[src/rtl/correlator_pkg.sv]
// Shared types for the multi-channel photon correlator: one-hot FSM states
// and the per-channel arrival code values.
package correlator_pkg;

    typedef enum logic [4:0] {
        ST_IDLE = 5'b00001,
        ST_ARM  = 5'b00010,
        ST_WIN1 = 5'b00100,
        ST_WIN2 = 5'b01000,
        ST_DONE = 5'b10000
    } state_e;

    localparam logic [1:0] ARR_NONE       = 2'd0;
    localparam logic [1:0] ARR_WIN1       = 2'd1;
    localparam logic [1:0] ARR_WIN2_ONE   = 2'd2;
    localparam logic [1:0] ARR_WIN2_MULTI = 2'd3;

endpackage

[src/rtl/correlator_channel.sv]
// One PMT channel: synchroniser, rising-edge detect, saturating per-window
// counters, first-arrival capture and arrival/bright decode.
module correlator_channel
    import correlator_pkg::*;
#(
    parameter int TS_W  = 32,
    parameter int CNT_W = 8
) (
    input  logic             i_clk,
    input  logic             i_rst,
    input  logic             i_pmt,
    input  logic             i_clear,
    input  logic             i_win1,
    input  logic             i_win2,
    input  logic             i_load,
    input  logic [TS_W-1:0]  i_elapsed,
    input  logic [CNT_W-1:0] i_thr,
    output logic             o_seen1_d,
    output logic [CNT_W-1:0] o_count1,
    output logic [CNT_W-1:0] o_count2,
    output logic [TS_W-1:0]  o_first_time,
    output logic [1:0]       o_arrival,
    output logic             o_bright
);

    localparam logic [CNT_W-1:0] CNT_MAX = '1;
    localparam logic [CNT_W-1:0] CNT_ONE = CNT_W'(1);

    logic [1:0]       sync_q;
    logic             edge_q;
    logic             rise;
    logic [CNT_W-1:0] count1_q, count1_d;
    logic [CNT_W-1:0] count2_q, count2_d;
    logic [TS_W-1:0]  first_q, first_d;
    logic [1:0]       arrival_q, arrival_d;
    logic             bright_q, bright_d;
    logic [CNT_W-1:0] thr_eff;

    assign rise    = sync_q[1] & ~edge_q;
    // A zero threshold would make every channel bright, so it is treated as one.
    assign thr_eff = (i_thr == '0) ? CNT_ONE : i_thr;

    always_comb begin
        count1_d = count1_q;
        count2_d = count2_q;
        first_d  = first_q;
        if (i_clear) begin
            count1_d = '0;
            count2_d = '0;
            first_d  = '1;
        end else if (rise) begin
            if (i_win1 && count1_q != CNT_MAX) count1_d = count1_q + CNT_ONE;
            if (i_win2 && count2_q != CNT_MAX) count2_d = count2_q + CNT_ONE;
            if ((i_win1 || i_win2) && count1_q == '0 && count2_q == '0) first_d = i_elapsed;
        end

        if (count1_d != '0)           arrival_d = ARR_WIN1;
        else if (count2_d == CNT_ONE) arrival_d = ARR_WIN2_ONE;
        else if (count2_d != '0)      arrival_d = ARR_WIN2_MULTI;
        else                          arrival_d = ARR_NONE;
        bright_d = (count1_d >= thr_eff);
    end

    always_ff @(posedge i_clk) begin
        if (i_rst) begin
            sync_q    <= '0;
            edge_q    <= 1'b0;
            count1_q  <= '0;
            count2_q  <= '0;
            first_q   <= '1;
            arrival_q <= ARR_NONE;
            bright_q  <= 1'b0;
        end else begin
            sync_q   <= {sync_q[0], i_pmt};
            edge_q   <= sync_q[1];
            count1_q <= count1_d;
            count2_q <= count2_d;
            first_q  <= first_d;
            // Decode uses next-state counts so the final window cycle is included.
            if (i_load) begin
                arrival_q <= arrival_d;
                bright_q  <= bright_d;
            end
        end
    end

    assign o_seen1_d    = (count1_d != '0);
    assign o_count1     = count1_q;
    assign o_count2     = count2_q;
    assign o_first_time = first_q;
    assign o_arrival    = arrival_q;
    assign o_bright     = bright_q;

endmodule

[src/rtl/multi_channel_correlator.sv]
// Two-window photon-arrival correlator: owns the sequencing FSM, elapsed
// counter and latched configuration; per-channel work lives in correlator_channel.
module multi_channel_correlator
    import correlator_pkg::*;
#(
    parameter int NUM_CH = 4,
    parameter int TS_W   = 32,
    parameter int CNT_W  = 8
) (
    input  logic                    i_clk,
    input  logic                    i_rst,
    input  logic                    i_start,
    input  logic                    i_stop,
    input  logic                    i_early_exit,
    input  logic [NUM_CH-1:0]       i_pmt,
    input  logic [TS_W-1:0]         i_tau1,
    input  logic [TS_W-1:0]         i_tau2,
    input  logic [CNT_W-1:0]        i_bright_thr,
    output logic                    o_busy,
    output logic                    o_done,
    output logic                    o_aborted,
    output logic [NUM_CH*CNT_W-1:0] o_count1,
    output logic [NUM_CH*CNT_W-1:0] o_count2,
    output logic [NUM_CH*TS_W-1:0]  o_first_time,
    output logic [NUM_CH*2-1:0]     o_arrival,
    output logic [NUM_CH-1:0]       o_bright
);

    state_e            state_q, state_d;
    logic [TS_W-1:0]   elapsed_q;
    logic [TS_W-1:0]   tau1_q, tau2_q;
    logic [CNT_W-1:0]  thr_q;
    logic              early_q;
    logic              aborted_q, done_q, busy_q;
    logic [TS_W:0]     tau_sum;
    logic              arm_enter, load, stop_hit, win1_end, win2_end;
    logic [NUM_CH-1:0] seen1;

    // The sum is one bit wider so tau1+tau2 cannot wrap before the compare.
    assign tau_sum   = {1'b0, tau1_q} + {1'b0, tau2_q};
    assign win1_end  = (elapsed_q == tau1_q - TS_W'(1));
    assign win2_end  = ({1'b0, elapsed_q} == tau_sum - (TS_W+1)'(1));
    assign arm_enter = (state_q == ST_IDLE) && i_start;
    assign stop_hit  = i_stop && (state_q == ST_ARM || state_q == ST_WIN1 || state_q == ST_WIN2);
    assign load      = (state_d == ST_DONE) && (state_q != ST_DONE);

    // Stop is checked first so it wins over window-end and early-exit exits.
    always_comb begin
        state_d = state_q;
        case (state_q)
            ST_IDLE: if (i_start) state_d = ST_ARM;
            ST_ARM: begin
                if (i_stop)              state_d = ST_DONE;
                else if (tau1_q != '0)   state_d = ST_WIN1;
                else if (tau2_q != '0)   state_d = ST_WIN2;
                else                     state_d = ST_DONE;
            end
            ST_WIN1: begin
                if (i_stop)                   state_d = ST_DONE;
                else if (early_q && &seen1)   state_d = ST_DONE;
                else if (win1_end)            state_d = (tau2_q != '0) ? ST_WIN2 : ST_DONE;
            end
            ST_WIN2: if (i_stop || win2_end) state_d = ST_DONE;
            ST_DONE: state_d = ST_IDLE;
            default: state_d = ST_IDLE;
        endcase
    end

    always_ff @(posedge i_clk) begin
        if (i_rst) begin
            state_q   <= ST_IDLE;
            elapsed_q <= '0;
            tau1_q    <= '0;
            tau2_q    <= '0;
            thr_q     <= '0;
            early_q   <= 1'b0;
            aborted_q <= 1'b0;
            done_q    <= 1'b0;
            busy_q    <= 1'b0;
        end else begin
            state_q <= state_d;
            done_q  <= (state_d == ST_DONE);
            busy_q  <= (state_d != ST_IDLE);
            if (arm_enter) begin
                tau1_q    <= i_tau1;
                tau2_q    <= i_tau2;
                thr_q     <= i_bright_thr;
                early_q   <= i_early_exit;
                aborted_q <= 1'b0;
                elapsed_q <= '0;
            end else if (state_q == ST_WIN1 || state_q == ST_WIN2) begin
                elapsed_q <= elapsed_q + TS_W'(1);
            end
            if (load) aborted_q <= stop_hit;
        end
    end

    for (genvar g = 0; g < NUM_CH; g++) begin : g_ch
        correlator_channel #(
            .TS_W  (TS_W),
            .CNT_W (CNT_W)
        ) u_channel (
            .i_clk        (i_clk),
            .i_rst        (i_rst),
            .i_pmt        (i_pmt[g]),
            .i_clear      (arm_enter),
            .i_win1       (state_q == ST_WIN1),
            .i_win2       (state_q == ST_WIN2),
            .i_load       (load),
            .i_elapsed    (elapsed_q),
            .i_thr        (thr_q),
            .o_seen1_d    (seen1[g]),
            .o_count1     (o_count1[g*CNT_W +: CNT_W]),
            .o_count2     (o_count2[g*CNT_W +: CNT_W]),
            .o_first_time (o_first_time[g*TS_W +: TS_W]),
            .o_arrival    (o_arrival[g*2 +: 2]),
            .o_bright     (o_bright[g])
        );
    end

    assign o_busy    = busy_q;
    assign o_done    = done_q;
    assign o_aborted = aborted_q;

endmodule

[config.mk]
export PLATFORM = asap7
export DESIGN_NAME = multi_channel_correlator
export DESIGN_NICKNAME = d
export VERILOG_FILES = /design/src/rtl/correlator_pkg.sv /design/src/rtl/correlator_channel.sv /design/src/rtl/multi_channel_correlator.sv
export SDC_FILE = /design/constraint.sdc
export NUM_CORES = 1
export LEC_CHECK = 0
export BUFFER_PORTS_ARGS = -buffer_cell BUFx2_ASAP7_75t_R
export CAP_MARGIN = 20
export CORE_MARGIN = 2.5
export CORE_UTILIZATION = 35
export CORNER = TC
export DETAILED_ROUTE_END_ITERATION = 16
export PLACE_DENSITY = 0.63
export SLEW_MARGIN = 20
export SYNTH_ARGS = -nofsm -noshare
export SYNTH_HDL_FRONTEND = slang
export SYNTH_SLANG_ARGS = --single-unit
[constraint.sdc]
# times in ps, capacitances in fF
create_clock -name i_clk -period 1090 [get_ports i_clk]
set_clock_uncertainty 20 [all_clocks]
set_input_delay 163.5 -clock i_clk [delete_from_list [all_inputs] [get_ports i_clk]]
set_output_delay 163.5 -clock i_clk [all_outputs]
set_load 3 [all_outputs]
# After elaboration in Yosys (flattened, before gate mapping)
# Cells that the tools add are included.
# totals
reg_bits	329
input_bits	81
output_inout_bits	207
word_cells	180
# op_classes
mux	48
bitwise_logic	8
eq_ne	21
order_cmp	4
n_reduce_logical	50
n_addsub	12
# op_table
op	n
$mux 8	25
$logic_not 8->1	9
$add 8x1->8 const B	8
$ne 8x8->1 const B	8
$reduce_bool 32->1	2
$reduce_bool 8->1	8
$mux 5	8
$add 32x32->33	1
$eq 32x33->1	1
$sub 33x1->33 const B	1
$add 32x1->32 const B	1
$eq 32x32->1	1
$eq 8x1->1 const B	4
$ge 8x8->1	4
$sub 32x1->32 const B	1
$mux 2	12
$logic_and 1x1->1	20
$pmux 5 s4	1
$reduce_and 2->1	4
$eq 5x1->1 const B	1
$eq 5x2->1 const B	1
$eq 5x3->1 const B	1
$eq 5x4->1 const B	1
$eq 5x5->1 const B	1
other kinds (9)	19

# Depth between registers and ports, before layout
# Gate-level depths: netlist (run 1).
# depth
ltp_word	14
mapped_depth	19
ltp_nobuf	17

# Cells and area by module
# Synthesis (run 1) repeated with hierarchy kept, for this count alone.
# hier_totals
cells_unflattened	2777
area_unflattened_um2	328.429
# by_module_without_submodules
module	instances	seq_area_each_um2	cells_per_inst	area_each_um2
correlator_channel	4	15.746	391	45.460
multi_channel_correlator	1	32.659	1213	146.587

# Least setup slack after synthesis (run 1)
# No wires, ideal clock.
# synth_timing
path_kind	reg-to-reg
startpoint	register tau2_q[1]
endpoint	register g_ch[1].u_channel.arrival_q[1]
setup_time_ps	21.6
setup_slack_ps	395.5
t_required_ps	1048.4
period_less_slack_ps	694.5
arrival_ps	652.9
stages_incl_launch_ff	19
path_buffers	2
cell_sequence	DFFHQNx1 -> BUFx2 -> NAND2x1 -> INVx1 -> OA21x2 -> FAx1 -> XNOR2x2 -> XNOR2x2 -> XNOR2x2 -> OR4x1 -> OR4x1 -> OR5x1 -> OR5x1 -> OR5x1 -> OR5x1 -> AND2x2 -> BUFx2 -> OR3x1 -> AOI21x1
# synth_via
elab_chain_cells	8
word_cells_on_any_way	15
classes_between	2 x add/sub; 2 x eq/ne; 8 x mux; 3 x reduce/logical
# synth_lines
element	line	source
from (decl)	multi_channel_correlator.sv:31	logic [TS_W-1:0] tau1_q, tau2_q;
from (signal assigned)	multi_channel_correlator.sv:86	tau2_q <= i_tau2;
$add 32x32->33 / $reduce_bool 32->1 (equally long branches)	multi_channel_correlator.sv:40, multi_channel_correlator.sv:55, multi_channel_correlator.sv:61	
$sub 33x1->33 / $mux 5 (equally long branches)	multi_channel_correlator.sv:42, multi_channel_correlator.sv:55, multi_channel_correlator.sv:61	
$eq 32x33->1 / $mux 5 (equally long branches)	multi_channel_correlator.sv:42, multi_channel_correlator.sv:61	
$logic_or 1x1->1 / $mux 5 (equally long branches)	multi_channel_correlator.sv:63, multi_channel_correlator.sv:60	
$mux 5 (on tied branches)	multi_channel_correlator.sv:63, multi_channel_correlator.sv:59	
$pmux 5 s4 *	multi_channel_correlator.sv:50	case (state_q)
$eq 5x5->1 *	multi_channel_correlator.sv:45	assign load = (state_d == ST_DONE) && (state_q != ST_DONE);
$logic_and 1x1->1 *	multi_channel_correlator.sv:45	
to (signal assigned)	correlator_channel.sv:81	arrival_q <= arrival_d;
to (decl)	correlator_channel.sv:35	logic [1:0] arrival_q, arrival_d;
# Mark *: on every way between the ends. The rest lies on a longest branch, timed or not.
# A chain may end at the register's enable or synchronous reset.

# Final worst setup path (run 1)
# layout_timing
startpoint	register tau1_q[1]
endpoint	register g_ch[2].u_channel.arrival_q[1]
# layout_via
elab_chain_cells	8
word_cells_on_any_way	16
classes_between	3 x add/sub; 3 x eq/ne; 7 x mux; 3 x reduce/logical
# layout_lines
element	line	source
from (decl)	multi_channel_correlator.sv:31	
from (signal assigned)	multi_channel_correlator.sv:85	tau1_q <= i_tau1;
$add 32x32->33 / $sub 32x1->32 (equally long branches)	multi_channel_correlator.sv:40, multi_channel_correlator.sv:41	
$sub 33x1->33 / $eq 32x32->1 (equally long branches)	multi_channel_correlator.sv:42, multi_channel_correlator.sv:41	
$eq 32x33->1 / $mux 5 (equally long branches)	multi_channel_correlator.sv:42, multi_channel_correlator.sv:61	
$logic_or 1x1->1 / $mux 5 (equally long branches)	multi_channel_correlator.sv:63, multi_channel_correlator.sv:60	
$mux 5 (on tied branches)	multi_channel_correlator.sv:63, multi_channel_correlator.sv:59	
$pmux 5 s4 *	multi_channel_correlator.sv:50	
$eq 5x5->1 *	multi_channel_correlator.sv:45	
$logic_and 1x1->1 *	multi_channel_correlator.sv:45	
to (signal assigned)	correlator_channel.sv:81	
to (decl)	correlator_channel.sv:35	
# Marks and branches as above.

==> results.tsv, run 1 <==
metric	value	unit
Vias	22300	
sequential element share of the synthesized area	31.4	%
CP required	1143	ps
core footprint	858	um2
Post-CTS Setup Inserts	0	
worst-case clock buffer depth	3	
final worst slack	325	ps
grt M4 use	3.26	%
area leader, netlist	DFFHQNx1	
GR Util All Layers	8.17	%
status	complete, no violations	
per-cell routed wire length	2.87	um
start point of the worst min-delay path	g_ch[3].u_channel.sync_q[0]	
switching share of power	30.4	%
Worst-Margin Slew	242	ps
Setup violations, final	0	
number of diodes	0	
Logic pwr share	29.6	%
max_cap viols	0	
Clk pin slew, worst setup/hold paths	19	ps
Synth top area share	31.4	%
crit share post-route	70.2	%
cts repair resizes	0	
Seq cells post-synth	328	
PwrDens	3000	nW/um2
CTS buffer count	22	
initial core utilization	35.5	%
Final Max Slew Viols	0	
total gr overflow	0	
DP Cell Count	2919	
synth warn	1	
Clock Root Buffer	BUFx8	
Port Buffer Count	287	
most frequent cell after synthesis	DFFHQNx1	
Post-Syn Area	304	um2
DRT Pass-1 Iters	4	
fillers	4390	
Worst setup SP type	flip-flop	
Total Die Area	1190	um2
CP startpoint	tau1_q[1]	
gate count after technology mapping	2541	
Setup WS pre-CTS	342	ps
Final Power	0.995	mW
Post-synth top cells	DFFHQNx1 (328), NAND2x1 (295), INVx1 (276)	
proportion of layout cells with a drive suffix above 1	35.2	%
DRT antenna net count	0	
Die Span Y	34.5	um
hold crit path type	flip-flop to flip-flop	
vias per std cell	7.52	
Main synth FF type	DFFHQNx1	
Clk network pwr share	31.0	%
post-route minimum period	765	ps
number of global-route vias before repair	19600	
Int Pwr	0.692	mW
Setup CP Type	flip-flop to flip-flop	
worst endpoint data arrival time	818	ps
hpwl dp	6480	um
global-route wire length before repair	12100	um
clk sinks	328	
P&R area growth vs syn	8.88	%
NetSw	0.303	mW
Leak	316	nW
largest cells by area after synthesis	DFFHQNx1 (31%), NAND2x1 (8.5%), XNOR2x2 (7.6%)	
CP max FO	25	
syn_nets	2623	
CP Capture Type	flip-flop	
worst-skew pair later-pin latency	100	ps
Iter 0 DRT Violations	592	
Mean Syn Cell Area	0.120	um2
M3 Resource Use GR	17.1	%
hold_ws	20.8	ps
Reg2Reg Launch Point	tau1_q[1]	
Setup TNS Final	0	ps
maximum vdd drop	1.44	mV
DRC violations left	0	
GPL Wtd Cong	0.588	
M2 usage	17.3	%
row cnt	108	
fmax	1310	MHz
fin nets	2758	
hold-fix buffers at CTS	0	
normalized max-slew margin	24.3	%
H-tree levels	1	
count of cell types in the netlist	43	
Layout Cells excl Fill	2963	
die outline width	34.5	um
Flop pwr share	39.4	%
busiest metal layer after global routing	M2	
final hold vios	0	
IO Count	288	
largest net degree at the start of global routing	100	
Post-Route WL	8500	um
RSZ-0062 raised after global routing	false	
fraction of registers with async set/reset	0	%
CTS tree	done	
## cell usage in the layout, fill, tap and decap left out, drive strengths merged, types with 25 or more instances in the layout
master,synthesis,routed
OR2,110,110
AND4,64,64
AO21,246,246
INV,276,281
AND3,136,136
DFFHQN,328,328
NAND2,295,295
BUF,191,335
AND2,106,106
NOR2,105,105
OR4,37,37
OA211,108,108
OAI21,28,28
XOR2,59,59
AOI21,25,25
OA21,45,45
XNOR2,145,145
OR3,89,89
AND5,32,32
## power by group through the flow
stage | sequential, mW | clock (mW) | combinational [mW]
5_1_grt | 0.393 | 0.324 | 0.306
4_1_cts | 0.393 | 0.313 | 0.292
2_1_floorplan | 0.384 | 0 | 0.281
3_3_place_gp | 0.404 | 0 | 0.291
3_5_place_dp | 0.404 | 0 | 0.291
6_report | 0.392 | 0.308 | 0.294
## worst paths after layout
check / endpoint / slack [ps] / cells after the start
max: g_ch[2].u_channel.o_arrival[1] / 325 / 16
min reg2reg: g_ch[3].u_channel.sync_q[1] / 21 / 1
max reg2reg: g_ch[2].u_channel.o_arrival[1] / 325 / 16
min: g_ch[3].u_channel.sync_q[1] / 21 / 1
## area by class of cell
type | instances | area, um2 | share of cell area (%)
Clock buffer | 33 | 8.49 | 2.56
Clock inverter | 7 | 1.18 | 0.356
Inverter | 276 | 12.1 | 3.65
Multi-Input combinational cell | 1746 | 183 | 55.1
Sequential cell | 328 | 95.6 | 28.9
Tap cell | 271 | 7.90 | 2.39
Timing Repair Buffer | 302 | 23.4 | 7.06
## flip-flops by register name (all words and copies together) (netlist names)
name	flops
g_ch.u_channel.o_count1	32
tau2_q	32
g_ch.u_channel.sync_q	8
o_aborted	1
g_ch.u_channel.o_first_time	128
tau1_q	32
o_busy	1
early_q	1
thr_q	8
g_ch.u_channel.o_count2	32
g_ch.u_channel.edge_q	4
elapsed_q	32
state_q	5
g_ch.u_channel.o_arrival	8
g_ch.u_channel.o_bright	4
## worst max-delay path, stage by stage (launching register included)
cell and delay, ps:
DFFHQNx1 77, NAND2x1 36, INVx1 13, OA21x2 27, FAx1 46, XNOR2x2 47, XNOR2x2 29, XNOR2x2 34
OR4x1 37, OR4x1 39, OR5x1 47, OR5x1 47, OR5x1 54, OR5x1 52, AND2x2 65, OR3x1 46
AOI21x1 13
## cells by family after synthesis
family | count (synthesis) | synth area share [%]
simple gates | 1020 | 31.0
compound gates | 503 | 17.5
buf+inv | 467 | 8.55
flops | 328 | 31.4
xor+xnor | 204 | 10.8
fa+ha+maj | 19 | 0.843
## metrics by stage
stage	cell area, um2	utilization (%)
after floorplan	304	-
after global placement	320	37.3
after detailed placement	320	37.3
after CTS	330	38.4
after global routing	331	38.6
final	331	38.6
## metal layers
| metal | vias up | wire length, um |
|---|---|---|
| M1 | 8754 | - |
| M2 | 12200 | 3160 |
| M3 | 1129 | 4170 |
| M4 | 225 | 854 |
| M5 | 0 | 319 |
| M6 | 0 | 0 |
| M7 | - | 0 |
Power figures use the tool's default switching activity.
==> inputs of run 2 (changes only) <==
- ABC_AREA: default -> 1
- PLACE_DENSITY: 0.63 -> 0.65
- clock period: 1090 -> 699 ps (I/O delays scaled with it)
==> run 2 against run 1 <==
Sequential share of layout area fell by 0.72 points; flip-flop and latch count unchanged; non-clock buffer count grew 5; first-iteration DRC count down 35%; critical path type unchanged; register-to-register slack worse by 280 ps.
==> results.tsv, run 2 <==
metric	value	unit
status	complete, no violations	
M2 usage	18.3	%
Setup TNS Final	0	ps
vias per std cell	7.09	
CTS buffer count	21	
max_cap viols	0	
fmax	1530	MHz
Leak	304	nW
Post-Route WL	8510	um
row cnt	108	
Vias	22400	
GPL Wtd Cong	0.593	
Mean Syn Cell Area	0.116	um2
RSZ-0062 raised after global routing	false	
worst-case clock buffer depth	3	
CP top delay family	simple AND/OR/NAND/NOR gates	
fin nets	2960	
final hold vios	0	
synth warn	1	
post-route cell area	340	um2
busiest metal layer after global routing	M2	
Post-Syn Area	307	um2
count of cell types in the netlist	39	
CP required	765	ps
post-route minimum period	653	ps
GR Util All Layers	8.20	%
clk sinks	328	
CP Capture Type	flip-flop	
Seq cells post-synth	328	
Final Power	1.58	mW
most frequent cell after synthesis	INVx1	
Post-synth top cells	INVx1 (479), DFFHQNx1 (328), AO21x1 (322)	
area of the multi-input gates	182	um2
IO Count	288	
Final Max Slew Viols	0	
CP max FO	9	
Clock Root Buffer	BUFx8	
Die Span Y	34.6	um
PwrDens	4640	nW/um2
leading cell type in the layout, fill and taps excluded	INVx1	
hold crit path type	primary input to flip-flop	
Worst-Margin Slew	211	ps
DRC violations left	0	
hold-fix buffers at CTS	0	
Main synth FF type	DFFHQNx1	
global-route wire length before repair	12200	um
number of global-route vias before repair	19700	
M3 Resource Use GR	16.3	%
per-cell routed wire length	2.69	um
worst endpoint data arrival time	719	ps
DRT antenna net count	0	
gate count after technology mapping	2654	
Iter 0 DRT Violations	383	
sequential element share of the synthesized area	31.1	%
die outline width	34.6	um
CTS tree	done	
largest net degree at the start of global routing	103	
Setup CP Type	flip-flop to flip-flop	
Post-CTS Setup Inserts	0	
DRT Pass-1 Iters	4	
crit share post-route	93.4	%
crit-path max cell delay	69	ps
area leader, netlist	DFFHQNx1	
fillers	4291	
most frequent cells in the layout	INVx1 (478), DFFHQNx1 (328), AO21x1 (322)	
Port Buffer Count	287	
proportion of layout cells with a drive suffix above 1	24.7	%
Total Die Area	1200	um2
P&R area growth vs syn	10.6	%
register area	95.6	um2
hold_ws	6.04	ps
worst-path cell chain	AND2x2 -> OAI21x1 -> INVx1 -> FAx1 -> INVx1 -> NAND3x1 -> OAI21x1 -> NAND2x1 -> AOI21x1 -> XOR2x2 -> NAND2x1 -> NOR2x1 -> NAND3x1 -> NOR2x1 -> NAND3x1 -> AOI21x1 -> NOR2x2 -> NOR2x2 -> NAND2x1 -> NAND2x2	
cts repair resizes	0	
largest cells by area after synthesis	DFFHQNx1 (31%), AO21x1 (9.2%), NOR2x1 (7.9%)	
Setup violations, final	0	
post-place instance area	330	um2
Largest register FFs	128	
Synth top area share	31.1	%
Clk pin slew, worst setup/hold paths	19	ps
normalized max-slew margin	34.2	%
hpwl dp	6840	um
worst-skew pair later-pin latency	98	ps
Worst setup SP type	flip-flop	
H-tree levels	1	
crit path buf inv count	2	
total gr overflow	0	
fraction of registers with async set/reset	0	%
Worst path slowest cell	DFFHQNx1	
maximum vdd drop	1.68	mV
core footprint	861	um2
Final Util	39.4	%
initial core utilization	35.7	%
number of diodes	0	
syn_nets	2736	
grt M4 use	3.55	%
## run 2: cell count changes after synthesis, moves of 67 or more
| cell | before | now |
|---|---|---|
| XNOR2x2 | 145 | 37 |
| BUFx2 | 189 | 89 |
| INVx1 | 276 | 479 |
| OR3x1 | 89 | 22 |
| OA211x2 | 108 | 5 |
| AO21x1 | 246 | 322 |
| NOR2x1 | 105 | 276 |
| AO22x1 | 4 | 76 |
| AOI21x1 | 25 | 116 |
| XOR2x2 | 58 | 132 |
| OR2x2 | 110 | 9 |
## run 2: path summary, 6_finish.rpt
kind | startpoint | endpoint | slack [ps] | cells after the start
max | tau2_q[1] | g_ch[0].u_channel.o_bright | 46 | 20
min | i_pmt[1] | g_ch[1].u_channel.sync_q[0] | 6 | 2
max reg2reg | tau2_q[1] | g_ch[0].u_channel.o_bright | 46 | 20
min reg2reg | g_ch[1].u_channel.sync_q[0] | g_ch[1].u_channel.sync_q[1] | 29 | 1
## run 2: worst reg2reg max path: cells and delay by family, from the launching register on
family / cells / stage delay [ps]
buffers and inverters: 2 / 55
DFF: 1 / 69
and+or+nand+nor: 12 / 306
AOI/OAI and AO/OA: 4 / 108
xor gates and xnor gates: 1 / 35
adders and majority gates: 1 / 51
## run 2: layout make-up
cell class	count	area share, %
multi-input combinational	1739	53.6
sequential	328	28.1
timing repair buffer	307	6.78
inverter	481	6.21
tap	271	2.33
clock buffer	28	2.30
clock inverter	10	0.592
## run 2: where the power goes
group,switching (mW),internal (mW),total [mW]
logic,0.292,0.226,0.519
registers,0.0197,0.569,0.589
clock network,0.223,0.246,0.469
total,0.535,1.04,1.58
## run 2: cell families (layout without fill, tap and decap cells)
group / count (synthesis) / in the layout / synth area share, %
adder cells (fa/ha/maj): 5 / 5 / 0.237
buffers and inverters: 587 / 826 / 9.52
AND/OR/NAND/NOR: 898 / 898 / 27.5
XOR/XNOR: 171 / 171 / 8.94
AO/OA/AOI/OAI: 665 / 665 / 22.6
flip-flops: 328 / 328 / 31.1
## run 2: stage by stage
step / std cells / setup WS (ps)
after detailed placement: 3126 / 51.5
after floorplan: 2654 / 113
final: 3164 / 46.2
after global routing: 3164 / 17.0
after CTS: 3164 / 44.9
after global placement: 3124 / 57.4
## run 2: per-layer routing
metal / share of wire [%] / routed length (um) / up-vias
M1: - / - / 8892
M3: 47 / 3970 / 1238
M7: 0 / 0 / -
M4: 12 / 1030 / 187
M5: 3.4 / 292 / 0
M6: 0 / 0 / 0
M2: 38 / 3220 / 12100
